<file path="src/rtl/gpu_ctrl_regs.sv">
// GPU control register block: channel start control, event status with
// write-one-to-clear, interrupt enables, scratch register and per-channel
// saturating event counters, behind a stall-free request/response bus.
module gpu_ctrl_regs #(
   parameter int unsigned N_CH        = 4,
   parameter bit          START_PULSE = 1'b0
) (
   input  logic            clk_i,
   input  logic            rst_i,
   // request side (regs_req bundle)
   input  logic            regs_req_i,
   input  logic            regs_we_i,
   input  logic [3:0]      regs_be_i,
   input  logic [31:0]     regs_addr_i,
   input  logic [31:0]     regs_wdata_i,
   output logic            regs_gnt_o,
   // response side (regs_rsp bundle)
   output logic            regs_rvalid_o,
   output logic [31:0]     regs_rdata_o,
   // channel side
   input  logic [N_CH-1:0] int_event_i,
   output logic [N_CH-1:0] start_o,
   output logic            interrupt_o
);

   localparam logic [3:0]  A_CTRL    = 4'h0;
   localparam logic [3:0]  A_STATUS  = 4'h1;
   localparam logic [3:0]  A_IRQ_EN  = 4'h2;
   localparam logic [3:0]  A_SCRATCH = 4'h3;
   localparam int unsigned A_CNT0    = 8;
   localparam int unsigned PADW      = 32 - N_CH;

   logic [N_CH-1:0] ctrl_q,    ctrl_d;
   logic [N_CH-1:0] status_q,  status_d;
   logic [N_CH-1:0] irq_en_q,  irq_en_d;
   logic [31:0]     scratch_q, scratch_d;
   logic [15:0]     cnt_q [N_CH];
   logic [15:0]     cnt_d [N_CH];
   logic [N_CH-1:0] evt_hist_q;
   logic            rvalid_q;
   logic [31:0]     rdata_q,   rdata_d;

   logic [3:0]      word;
   logic            acc;
   logic            wr;
   logic [N_CH-1:0] rise;
   logic [31:0]     rd_val;
   logic            unused_addr;

   assign word        = regs_addr_i[5:2];
   assign unused_addr = ^{regs_addr_i[31:6], regs_addr_i[1:0]};
   assign regs_gnt_o  = regs_req_i;
   assign acc         = regs_req_i;
   assign wr          = acc & regs_we_i;
   assign rise        = int_event_i & ~evt_hist_q;

   // Read multiplexer: value of the addressed register before any write.
   always_comb begin
      rd_val = '0;
      case (word)
         A_CTRL:    rd_val = {{PADW{1'b0}}, ctrl_q};
         A_STATUS:  rd_val = {{PADW{1'b0}}, status_q};
         A_IRQ_EN:  rd_val = {{PADW{1'b0}}, irq_en_q};
         A_SCRATCH: rd_val = scratch_q;
         default: begin
            for (int unsigned c = 0; c < N_CH; c++) begin
               if (word == 4'(A_CNT0 + c)) rd_val = {16'h0000, cnt_q[c]};
            end
         end
      endcase
   end

   // Response data: only reads return data, everything else returns zero.
   always_comb begin
      rdata_d = '0;
      if (acc && !regs_we_i) rdata_d = rd_val;
   end

   // Next-state for CTRL, STATUS and IRQ_EN (bit c lives in byte lane c/8).
   always_comb begin
      // In pulse mode any bit set on the last edge drops unless rewritten now.
      ctrl_d   = START_PULSE ? '0 : ctrl_q;
      status_d = status_q;
      irq_en_d = irq_en_q;
      for (int unsigned c = 0; c < N_CH; c++) begin
         if (wr && regs_be_i[c/8]) begin
            if (word == A_CTRL)   ctrl_d[c]   = regs_wdata_i[c];
            if (word == A_IRQ_EN) irq_en_d[c] = regs_wdata_i[c];
            if (word == A_STATUS && regs_wdata_i[c]) status_d[c] = 1'b0;
         end
      end
      // A new event overrides a simultaneous write-one-to-clear.
      status_d = status_d | rise;
   end

   // Next-state for SCRATCH, written per byte lane.
   always_comb begin
      scratch_d = scratch_q;
      for (int unsigned b = 0; b < 4; b++) begin
         if (wr && word == A_SCRATCH && regs_be_i[b])
            scratch_d[8*b +: 8] = regs_wdata_i[8*b +: 8];
      end
   end

   // Next-state for event counters: clear-write wins over increment, saturate at max.
   always_comb begin
      for (int unsigned c = 0; c < N_CH; c++) begin
         cnt_d[c] = cnt_q[c];
         if (wr && (regs_be_i != 4'b0000) && word == 4'(A_CNT0 + c))
            cnt_d[c] = '0;
         else if (rise[c] && (cnt_q[c] != 16'hFFFF))
            cnt_d[c] = cnt_q[c] + 16'd1;
      end
   end

   // State registers; reset also drops any transfer accepted during it.
   always_ff @(posedge clk_i or posedge rst_i) begin
      if (rst_i) begin
         ctrl_q     <= '0;
         status_q   <= '0;
         irq_en_q   <= '0;
         scratch_q  <= '0;
         evt_hist_q <= '0;
         rvalid_q   <= 1'b0;
         rdata_q    <= '0;
         for (int unsigned c = 0; c < N_CH; c++) cnt_q[c] <= '0;
      end else begin
         ctrl_q     <= ctrl_d;
         status_q   <= status_d;
         irq_en_q   <= irq_en_d;
         scratch_q  <= scratch_d;
         evt_hist_q <= int_event_i;
         rvalid_q   <= acc;
         rdata_q    <= rdata_d;
         for (int unsigned c = 0; c < N_CH; c++) cnt_q[c] <= cnt_d[c];
      end
   end

   assign regs_rvalid_o = rvalid_q;
   assign regs_rdata_o  = rdata_q;
   assign start_o       = ctrl_q;
   assign interrupt_o   = |(status_q & irq_en_q);

endmodule

</file>
<file path="config.mk">
export PLATFORM = ihp-sg13g2
export DESIGN_NAME = gpu_ctrl_regs
export DESIGN_NICKNAME = d
export VERILOG_FILES = /design/src/rtl/gpu_ctrl_regs.sv
export SDC_FILE = /design/constraint.sdc
export NUM_CORES = 1
export LEC_CHECK = 0
export BUFFER_PORTS_ARGS = -buffer_cell sg13g2_buf_2
export CORE_MARGIN = 35
export CORE_UTILIZATION = 30
export CTS_CLUSTER_DIAMETER = 120
export DETAILED_ROUTE_END_ITERATION = 7
export HOLD_SLACK_MARGIN = 0.15
export PLACE_DENSITY = 0.49
export SKIP_LAST_GASP = 1
export SYNTH_ARGS = -nofsm -noshare
export SYNTH_HDL_FRONTEND = slang
export SYNTH_SLANG_ARGS = --single-unit
export TNS_END_PERCENT = 10
</file>
<file path="constraint.sdc">
create_clock -name clk_i -period 4.3 [get_ports clk_i]
set_input_delay 0.215 -clock clk_i [delete_from_list [all_inputs] [get_ports clk_i]]
set_output_delay 0.215 -clock clk_i [all_outputs]
set_load 0.005 [all_outputs]
</file>
==> After elaboration in Yosys (flattened, before gate mapping) <==
Index checks and enable logic that the tools add are counted.
{ "word_totals": {"output_inout_bits": 39, "regBits": 145, "elab_cells": 86, "input_bits": 76} }
{ "op_classes": {"reduce_logical": 30, "bitwise": 5, "muxes": 22, "eq_ne": 11, "add_sub_neg": 4} }
{ "op_table": {"columns": ["op", "count"], "rows": [
  ["$mux W16", 9],
  ["$mux W32", 4],
  ["$pmux W32 S4", 1],
  ["$add A16 B1 Y16 const B", 4],
  ["$ne A16 B16 Y1 const B", 4],
  ["$logic_and A1 B1 Y1", 20],
  ["$eq A4 B4 Y1 const B", 4],
  ["$and A4 B4 Y4", 2],
  ["$eq A4 B2 Y1 const B", 2],
  ["$mux W1", 8],
  ["$reduce_bool A2 Y1", 4],
  ["$eq A4 B1 Y1 const B", 1],
  ["$logic_not A4 Y1", 1],
  ["$not A4 Y4", 1],
  ["$or A4 B4 Y4", 1],
  ["$reduce_and A2 Y1", 2],
  ["$reduce_bool A4 Y1", 1],
  ["$reduce_or A4 Y1", 1],
  ["$and A1 B1 Y1", 1],
  ["$logic_not A1 Y1", 1]
]} }

==> Logic depth before layout (Yosys ltp) <==
Gate-level depths: netlist of the first run.
{ "depth": {"ltp_word": 7, "depth_mapped": 8, "mapped_depth_nobuf": 4} }

==> Worst setup path after synthesis of the first run <==
OpenSTA, ideal clock, no wires.
{ "synth_path": {"path_type": "register -> register", "start": "register cnt_q[0] (netlist name)", "end": "register cnt_q[13] (netlist name)", "setup_ps": 118, "path_slack_ps": 3080, "n_path_buf": 1, "required_time_ps": 4182, "stages_incl_launch_ff": 6, "arrival_time_ps": 1103, "path_cell_list": "dfrbpq_1 buf_16 nand4_1 nor4_2 nand4_1 mux2_1"} }
{ "synth_between": {"elab_chain_len": 3} }
{ "synth_rtl": {"columns": ["item", "line_no", "rtl"], "rows": [
  ["start: declaration", "37", "logic [15:0] cnt_q [N_CH];"],
  ["$add A16 B1 Y16 or $ne A16 B16 Y1 (tied branches)", "112, 111", null],
  ["$mux W16 or $logic_and A1 B1 Y1 (tied branches)", "111", "else if (rise[c] && (cnt_q[c] != 16'hFFFF))"],
  ["$mux W16 or $reduce_bool A2 Y1 (tied branches)", null, null]
]} }
Parallel ways exist; a longest one is shown, timed or not. The select of a mux whose other input is x is not followed.
A chain may end at the register's enable or synchronous reset.

==> Final worst setup path of the first run <==
{ "layout_path": {"start": "input port regs_addr_i[4]", "end": "register scratch_q[9]"} }
{ "layout_between": {"elab_chain_len": 3} }
{ "layout_rtl": {"columns": ["item", "line_no", "rtl"], "rows": [
  ["start: declaration", "14", "input logic [31:0] regs_addr_i,"],
  ["$eq A4 B2 Y1", "100", "if (wr && word == A_SCRATCH && regs_be_i[b])"],
  ["$logic_and A1 B1 Y1 (2 in series)", "100", null],
  ["end signal: assignment", "131", "scratch_q <= scratch_d;"],
  ["end: declaration", "36", "logic [31:0] scratch_q, scratch_d;"]
]} }
No other way between the ends.

==> flow_metrics.env, run 1 <==
export IMPL_path_class="in2reg"
export IMPL_top_level_ports=115
export IMPL_port_buffer_count=86
export IMPL_post_cts_setup_buffers=0
export IMPL_metal4_length_um=757
export IMPL_cts_sinks=145
export IMPL_syn_num_nets=761
export IMPL_ir_drop_uv=1810
export IMPL_critPathSlowestCell="nand3_1"
export IMPL_htreeDepth=5
export IMPL_clock_fmax_mhz=521
export IMPL_utilization_pct=37.6
export IMPL_syn_inst=685
export IMPL_fill_cells=2634
export IMPL_cp_end_kind="register"
export IMPL_min_period_over_period_pct=44.6
export IMPL_cp_num_buf_inv=3
export IMPL_dp_final_hpwl_mm=23.1
export IMPL_final_area_sq_mm=0.0160
export IMPL_syn2layout_area_growth_pct=21.9
export IMPL_setup_tns_ps=0
export IMPL_detail_route_wl_per_cell_um=34.7
export IMPL_postCtsHoldBufs=40
export IMPL_num_vias=5901
export IMPL_cp_arrival_ps=2160
export IMPL_drt_wl_total_mm=29.9
export IMPL_root_buffer="buf_8"
export IMPL_wl_metal3_mm=13.5
export IMPL_rsz0062_at_grt="false"
export IMPL_grt_max_degree=17
export IMPL_num_antenna_cells=0
export IMPL_cts_buffers=49
export IMPL_dr_pass1_iters=4
export IMPL_crit_path_cell_trace="dlygate4sd3_1, buf_2, nor2_1, and2_1, buf_1, nand3_1, mux2_1"
export IMPL_ys_warn_count=1
export IMPL_synth_seq_cells=145
export IMPL_slew_viol_final=0
export IMPL_ant_nets=0
export IMPL_viasPerCell=6.85
export IMPL_drtIter0Drc=347
export IMPL_grtUsageTotal_pct=5.04
export IMPL_finalHoldViolCount=0
export IMPL_place_area_sq_mm=0.0138
export IMPL_cp_top_family="simple AND/OR/NAND/NOR gates"
export IMPL_n_tap_cell=0
export IMPL_cts_tree="done"
export IMPL_failed_checks="fanout limit"
export IMPL_clk_pin_slew_worst_paths_ps=20
export IMPL_die_x_um=279
export IMPL_netlist_area_sq_mm=0.0131
export IMPL_initial_core_util_pct=30.8
export IMPL_wirelength_metal2_mm=15.6
export IMPL_fanout_violations=1
export IMPL_synth_cell_types=29
export IMPL_powerDensity_mw_per_mm2=262
export IMPL_yosysSeqAreaShare_pct=54.1
export IMPL_min_delay_path_class="in2async"
export IMPL_p_leak_uw=1.77
export IMPL_maxSlewHeadroom_pct=73.9
export IMPL_crit_fanout=8
export IMPL_remaining_drc_errors=0
export IMPL_final_common_cell="dfrbpq_1"
export IMPL_clockBufferDepth=3
export IMPL_die_h_um=279
export IMPL_critPathRequiredTime_ps=4550
export IMPL_slowest_delay_ps=590
export IMPL_core_sq_mm=0.0426
export IMPL_clock_skew_ps=10.9
export IMPL_grt_pass1_wl_mm=44.9
export IMPL_total_power_uw=4190
export IMPL_tightest_slew_ps=654
export IMPL_min_period_ps=1920
export IMPL_cts_resized=0
export IMPL_cap_violations=0
export IMPL_status="finished with violations"
export IMPL_dieArea_sq_mm=0.0780
export IMPL_antenna_found_initial=0
export IMPL_startpoint_type="input port"
export IMPL_final_cell_mix="dfrbpq_1 (145), buf_2 (86), mux2_1 (58)"
export IMPL_insertion_delay_ps=380
export IMPL_fin_nets=925
export IMPL_avgSynthCellArea_sq_um=19.2
export IMPL_finalSetupViolations=0
export IMPL_grt_ovfl_total=0
export IMPL_place_gp_congestion=0.537
export IMPL_grt_pass1_vias=6126
export IMPL_rows=54
export IMPL_drive_gt1_share_pct=16.0
-- cell type report --
cell class | count | area [sq um] | area share, %
Clock inverter | 15 | 81.6 | 0.510
Inverter | 24 | 131 | 0.816
Multi-Input combinational cell | 451 | 5370 | 33.6
Timing Repair Buffer | 178 | 1810 | 11.3
Clock buffer | 49 | 1500 | 9.40
Sequential cell | 145 | 7100 | 44.4
-- per-layer routing --
| metal | global-route usage [%] | share of wire [%] |
|---|---|---|
| Metal2 | 12.4 | 52 |
| Metal3 | 8.12 | 45 |
| Metal4 | 0.0550 | 2.5 |
| Metal5 | 0 | 0 |
-- worst reg2reg max path, stage by stage, from the launching register on --
cell and delay (ps):
dfrbpq_1 240, nand4_1 410, nor4_2 390, nand3_1 170, a221oi_1 170
-- report_power, final --
group | internal (uW) | switching [uW] | total (uW)
Sequential | 2090 | 149 | 2240
Clock | 1110 | 481 | 1600
Combinational | 188 | 169 | 357
-- Yosys cell counts, drive strengths merged --
cell    instances  area [sq um]
and2           41           372
or2             5          45.4
nand3          23           209
nor4           12           163
nor2           41           298
xnor2           1          14.5
dfrbpq        145          7100
nor2b          20           181
nand2b         14           127
and3            9           114
mux2           58          1050
nand4          34           370
inv            24           131
a22oi          18           195
nor3           24           218
nand2          22           160
buf            65           523
o21ai          16           145
nand3b          5          63.5
a221oi         20           290
a21o            7          88.9
mux4           14           533
or4             1          14.5
or3             6          76.2
and4           18           261
a21oi          42           381
-- metrics by stage --
stage	std cells	hold WS, ps	setup slack [ps]
after floorplan	685	247	1400
after CTS	862	162	2400
after detailed placement	758	263	2320
after global placement	758	258	2410
after global routing	862	160	2270
final	862	174	2380
-- registers in the layout (all words and copies together), names as in the netlist --
| name | flops |
|---|---|
| regs_rdata_o | 32 |
| evt_hist_q | 4 |
| status_q | 4 |
| start_o | 4 |
| scratch_q | 32 |
| regs_rvalid_o | 1 |
| cnt_q | 64 |
| irq_en_q | 4 |
-- cells by family after synthesis --
logic type | synth area share, %
and+or+nand+nor | 20.4
DFF | 54.1
AOI/OAI and AO/OA | 8.38
buffers and inverters | 4.97
muxes | 12.1
xor gates and xnor gates | 0.111
-- path summary, 6_finish.rpt --
path | from | end | slack (ps) | cells past startpoint
hold reg to reg | scratch_q[28] | regs_rdata_o[28] | 270 | 1
min in group clk_i | regs_addr_i[2] | regs_rdata_o[1] | 240 | 4
setup / recovery | regs_addr_i[4] | scratch_q[9] | 2380 | 7
max in group asynchronous | rst_i | cnt_q[48] | 3040 | 6
hold / removal | rst_i | scratch_q[19] | 170 | 2
setup reg to reg | cnt_q[49] | cnt_q[62] | 2780 | 4
Note: power is estimated with default switching activity, not from simulation.
==> inputs of run 2 (changes only) <==
- clock period: 4.3 -> 1.9 ns (I/O delays scaled with it)
==> flow_metrics.env, run 2 (same netlist as run 1, synthesis figures left out) <==
export IMPL_powerDensity_mw_per_mm2=585
export IMPL_port_buffer_count=86
export IMPL_clock_skew_ps=7.08
export IMPL_detail_route_wl_per_cell_um=33.8
export IMPL_final_area_sq_mm=0.0162
export IMPL_cp_arrival_ps=1760
export IMPL_swShare_pct=19.0
export IMPL_p_int_uw=7680
export IMPL_grt_pass1_wl_mm=44.8
export IMPL_critPathSlowestCell="nand4_1"
export IMPL_cts_tree="done"
export IMPL_htreeDepth=5
export IMPL_whs_ps=213
export IMPL_top_level_ports=115
export IMPL_fin_nets=943
export IMPL_slowest_delay_ps=470
export IMPL_p_clk_share_pct=38.0
export IMPL_place_gp_congestion=0.533
export IMPL_ant_nets=0
export IMPL_insertion_delay_ps=370
export IMPL_initial_core_util_pct=30.8
export IMPL_finalHoldViolCount=0
export IMPL_num_vias=5907
export IMPL_largest_register_ffs=64
export IMPL_drtIter0Drc=337
export IMPL_clockBufferDepth=3
export IMPL_crit_fanout=8
export IMPL_startpoint_type="input port"
export IMPL_min_period_over_period_pct=79.8
export IMPL_cts_buffers=49
export IMPL_multi_input_area_sq_mm=0.00537
export IMPL_power_net_switching_uw=1800
export IMPL_seqPwrFrac_pct=53.4
export IMPL_status="finished with violations"
export IMPL_drt_wl_total_mm=29.8
export IMPL_postCtsHoldBufs=45
export IMPL_r2r_end="cnt_q[62]"
export IMPL_slew_viol_final=0
export IMPL_ir_drop_uv=7930
export IMPL_hold_depth=2
export IMPL_cts_sinks=145
export IMPL_p_leak_uw=1.76
export IMPL_placed_cells=770
export IMPL_grt_max_degree=17
export IMPL_rows=54
export IMPL_failed_checks="fanout limit"
export IMPL_drive_gt1_share_pct=16.4
export IMPL_seq_area_sq_mm=0.00710
export IMPL_dr_pass1_iters=5
export IMPL_min_delay_path_class="in2reg"
export IMPL_die_h_um=279
export IMPL_crit_path_cell_trace="dlygate4sd3_1, buf_2, nor2b_1, nand4_1, buf_1, o21ai_1, a21oi_1"
export IMPL_dp_final_hpwl_mm=23.1
export IMPL_final_common_cell="dfrbpq_1"
export IMPL_min_to="regs_rvalid_o"
export IMPL_die_x_um=279
export IMPL_antenna_found_initial=0
export IMPL_worstHoldStart="regs_req_i"
export IMPL_clk_pin_slew_worst_paths_ps=30
export IMPL_r2r_start="cnt_q[56]"
export IMPL_cp_num_buf_inv=3
export IMPL_reg2regPathDepth=4
export IMPL_dieArea_sq_mm=0.0780
export IMPL_layout_setup_ws_ps=383
export IMPL_remaining_drc_errors=0
export IMPL_cap_violations=0
export IMPL_n_tap_cell=0
export IMPL_finalSetupViolations=0
export IMPL_num_antenna_cells=0
export IMPL_post_cts_setup_buffers=0
export IMPL_syn2layout_area_growth_pct=23.4
export IMPL_grtUsageTotal_pct=5.04
export IMPL_setup_tns_ps=0
export IMPL_regMostFlops="cnt_q"
export IMPL_clock_fmax_mhz=659
export IMPL_final_cell_mix="dfrbpq_1 (145), buf_2 (91), buf_1 (59)"
export IMPL_cp_top_family="simple AND/OR/NAND/NOR gates"
export IMPL_pwr_share_comb_pct=8.6
export IMPL_viasPerCell=6.71
export IMPL_path_class="in2reg"
export IMPL_grt_pass1_vias=6092
export IMPL_tightest_slew_ps=436
export IMPL_critPathRequiredTime_ps=2140
export IMPL_min_period_ps=1520
export IMPL_cts_resized=0
export IMPL_maxSlewHeadroom_pct=82.6
export IMPL_rsz0062_at_grt="false"
export IMPL_grt_ovfl_total=0
export IMPL_rrSetupSlack_ps=450
export IMPL_fanout_violations=1
export IMPL_cp_end_kind="register"
export IMPL_root_buffer="buf_8"
export IMPL_fill_cells=2611
export IMPL_layout_cells_non_filler=880
export IMPL_dp_slack_ps=432
export IMPL_core_sq_mm=0.0426
export IMPL_place_area_sq_mm=0.0139
## run 2: cell count changes in the layout (fill, tap and decap cells not counted)
cell / change
buf_1: +7
buf_2: +5
dlygate4sd3_1: +6
inv_1: -1
inv_2: +1
## run 2: how the worst max path moves through the flow
stage / cells after the start / to / from / slack, ps
after floorplan: 1 / cnt_q[0] / rst_i / 330
after global placement: 6 / cnt_q[62] / regs_addr_i[5] / 440
after detailed placement: 6 / cnt_q[62] / regs_addr_i[5] / 430
after CTS: 7 / cnt_q[62] / regs_addr_i[5] / 410
after global routing: 7 / cnt_q[32] / regs_addr_i[5] / 270
final: 7 / cnt_q[32] / regs_addr_i[5] / 380
## run 2: final cells by class
cell class / count / area share (%)
inverter: 24 / 0.818
timing repair buffer: 196 / 12.4
clock inverter: 15 / 0.504
multi-input combinational: 451 / 33.2
sequential: 145 / 43.8
clock buffer: 49 / 9.28
## run 2: per-stage QoR
stage	util (%)	total power, uW
after global routing	38.0	9830
after detailed placement	32.5	5860
after floorplan	-	5550
after global placement	32.5	5830
after CTS	38.0	9550
final	38.0	9480
## run 2: per-layer routing
metal	routed length (um)	vias to the layer above	share of wire, %	global-route usage, %
Metal1	-	3003	-	-
Metal2	15700	2791	53	12.3
Metal3	13500	113	45	8.21
Metal4	508	0	1.7	0
Metal5	0	-	0	0
## run 2: power groups by stage
stage / clock [uW] / sequential (uW) / combinational, uW
2_1_floorplan: 0 / 4930 / 626
5_1_grt: 3800 / 5130 / 905
3_3_place_gp: 0 / 5090 / 736
6_report: 3610 / 5060 / 812
3_5_place_dp: 0 / 5110 / 750
4_1_cts: 3660 / 5070 / 818
==> inputs of run 3 (changes only) <==
- PLACE_DENSITY: 0.49 -> 0.51
- clock period: 1.9 -> 1.3 ns (I/O delays scaled with it)
==> flow_metrics.env, run 3 (same netlist as run 1, synthesis figures left out) <==
export IMPL_failed_checks="fanout limit"
export IMPL_reg2regPathDepth=5
export IMPL_initial_core_util_pct=30.8
export IMPL_multi_input_area_sq_mm=0.00539
export IMPL_tightest_slew_ps=315
export IMPL_viasPerCell=6.32
export IMPL_min_period_ps=1300
export IMPL_cts_sinks=145
export IMPL_fill_cells=2602
export IMPL_cts_tree="done"
export IMPL_place_gp_congestion=0.512
export IMPL_whs_ps=179
export IMPL_htreeDepth=5
export IMPL_top_level_ports=115
export IMPL_drive_gt1_share_pct=17.0
export IMPL_dieArea_sq_mm=0.0780
export IMPL_dr_pass1_iters=5
export IMPL_clk_pin_slew_worst_paths_ps=30
export IMPL_startpoint_type="input port"
export IMPL_remaining_drc_errors=0
export IMPL_cp_top_family="buffers and inverters"
export IMPL_drtIter0Drc=363
export IMPL_die_h_um=279
export IMPL_setup_tns_ps=0
export IMPL_min_delay_path_class="in2reg"
export IMPL_crit_fanout=8
export IMPL_critPathSlowestCell="dlygate4sd3_1"
export IMPL_grt_pass1_wl_mm=45.5
export IMPL_rows=54
export IMPL_regMostFlops="cnt_q"
export IMPL_crit_path_cell_trace="dlygate4sd3_1, buf_2, buf_1, mux2_1, nand3b_1, a21o_1, a21oi_1, dlygate4sd3_1"
export IMPL_finalHoldViolCount=0
export IMPL_fin_nets=1030
export IMPL_layout_setup_ws_ps=3.81
export IMPL_rrSetupSlack_ps=70
export IMPL_worstHoldStart="regs_be_i[1]"
export IMPL_critPathRequiredTime_ps=1560
export IMPL_min_to="scratch_q[10]"
export IMPL_cts_buffers=49
export IMPL_status="finished with violations"
export IMPL_grt_pass1_vias=6498
export IMPL_layout_cells_non_filler=967
export IMPL_min_period_over_period_pct=99.7
export IMPL_rsz0062_at_grt="true"
export IMPL_p_leak_uw=1.72
export IMPL_grtUsageTotal_pct=5.12
export IMPL_syn2layout_area_growth_pct=29.5
export IMPL_port_buffer_count=86
export IMPL_ant_nets=0
export IMPL_cp_end_kind="register"
export IMPL_cap_violations=0
export IMPL_place_area_sq_mm=0.0144
export IMPL_seq_area_sq_mm=0.00710
export IMPL_powerDensity_mw_per_mm2=826
export IMPL_largest_register_ffs=64
export IMPL_grt_ovfl_total=0
export IMPL_cp_arrival_ps=1560
export IMPL_clock_skew_ps=35.3
export IMPL_placed_cells=835
export IMPL_finalSetupViolations=0
export IMPL_dp_final_hpwl_mm=23.2
export IMPL_cp_common_cell="dlygate4sd3_1"
export IMPL_drt_wl_total_mm=30.1
export IMPL_cp_num_buf_inv=4
export IMPL_antenna_found_initial=0
export IMPL_slowest_delay_ps=390
export IMPL_detail_route_wl_per_cell_um=31.2
export IMPL_die_x_um=279
export IMPL_num_vias=6114
export IMPL_root_buffer="buf_8"
export IMPL_grt_max_degree=17
export IMPL_ir_drop_uv=10300
export IMPL_core_sq_mm=0.0426
export IMPL_n_tap_cell=0
export IMPL_clock_fmax_mhz=771
export IMPL_hold_depth=4
export IMPL_r2r_start="cnt_q[10]"
export IMPL_r2r_end="cnt_q[14]"
export IMPL_dp_slack_ps=58.8
export IMPL_final_common_cell="dfrbpq_1"
export IMPL_slew_viol_final=0
export IMPL_num_antenna_cells=0
export IMPL_final_cell_mix="dfrbpq_1 (145), buf_1 (119), buf_2 (106)"
export IMPL_insertion_delay_ps=390
export IMPL_clockBufferDepth=3
export IMPL_fanout_violations=1
export IMPL_path_class="in2reg"
export IMPL_final_area_sq_mm=0.0170
export IMPL_maxSlewHeadroom_pct=87.4
run 3: changes by cell type in the layout (fill, tap and decap cells not counted):
cell           before  now
buf_1              59  119
buf_2              91  106
dlygate4sd3_1      46   56
buf_8              33   35
nand2_1            22   20
nand2_2             0    2
inv_2               1    0
inv_4               0    1
nor4_1              9    8
nor4_2              3    4
run 3: timing repair:
| action | CTS | global route |
|---|---|---|
| hold buffers | 51 | 5 |
| endpoints found under the hold margin | 125 | 11 |
| setup buffers | 0 | 12 |
| gates resized for setup | 0 | 4 |
| setup endpoints to repair | 0 | 21 |
run 3: layout make-up:
class                      instances  share of cell area (%)
clock buffer                      49                    8.85
clock inverter                    15                   0.480
inverter                          24                   0.800
multi-input combinational        451                    31.7
sequential                       145                    41.8
timing repair buffer             283                    16.4
run 3: per-stage QoR:
| step | utilization (%) | power [uW] |
|---|---|---|
| after floorplan | - | 8110 |
| after global placement | 33.8 | 8660 |
| after detailed placement | 33.8 | 8660 |
| after CTS | 39.5 | 14100 |
| after global routing | 39.9 | 14600 |
| final | 39.9 | 14000 |
run 3: worst max-delay path by stage:
stage,start,endpoint,slack (ps),cells past startpoint
detailed placement,regs_addr_i[2],start_o[3],60,7
CTS,regs_addr_i[3],regs_rdata_o[3],8,8
finish,regs_addr_i[3],regs_rdata_o[3],4,8
floorplan,cnt_q[0],cnt_q[13],80,5
global route,cnt_q[50],cnt_q[62],-70,6
global placement,regs_addr_i[2],start_o[3],70,7
run 3: worst reg2reg max path, stage delays in order, from the launching register on:
cell and delay, ps:
dfrbpq_1 220, nand4_1 260, nor4_2 230, buf_2 170, and4_1 170, nor3_1 40
run 3: metal layers:
metal,track usage [%],vias to the layer above,wire [um]
Metal4,0.0330,0,550
Metal3,8.54,92,13800
Metal2,12.3,2850,15800
Metal1,-,3172,-
Metal5,0,-,0
run 3: power by group:
| group | internal [uW] | switching, uW |
|---|---|---|
| clock network | 3680 | 1620 |
| registers | 6900 | 302 |
| logic | 765 | 773 |
| total | 11300 | 2700 |
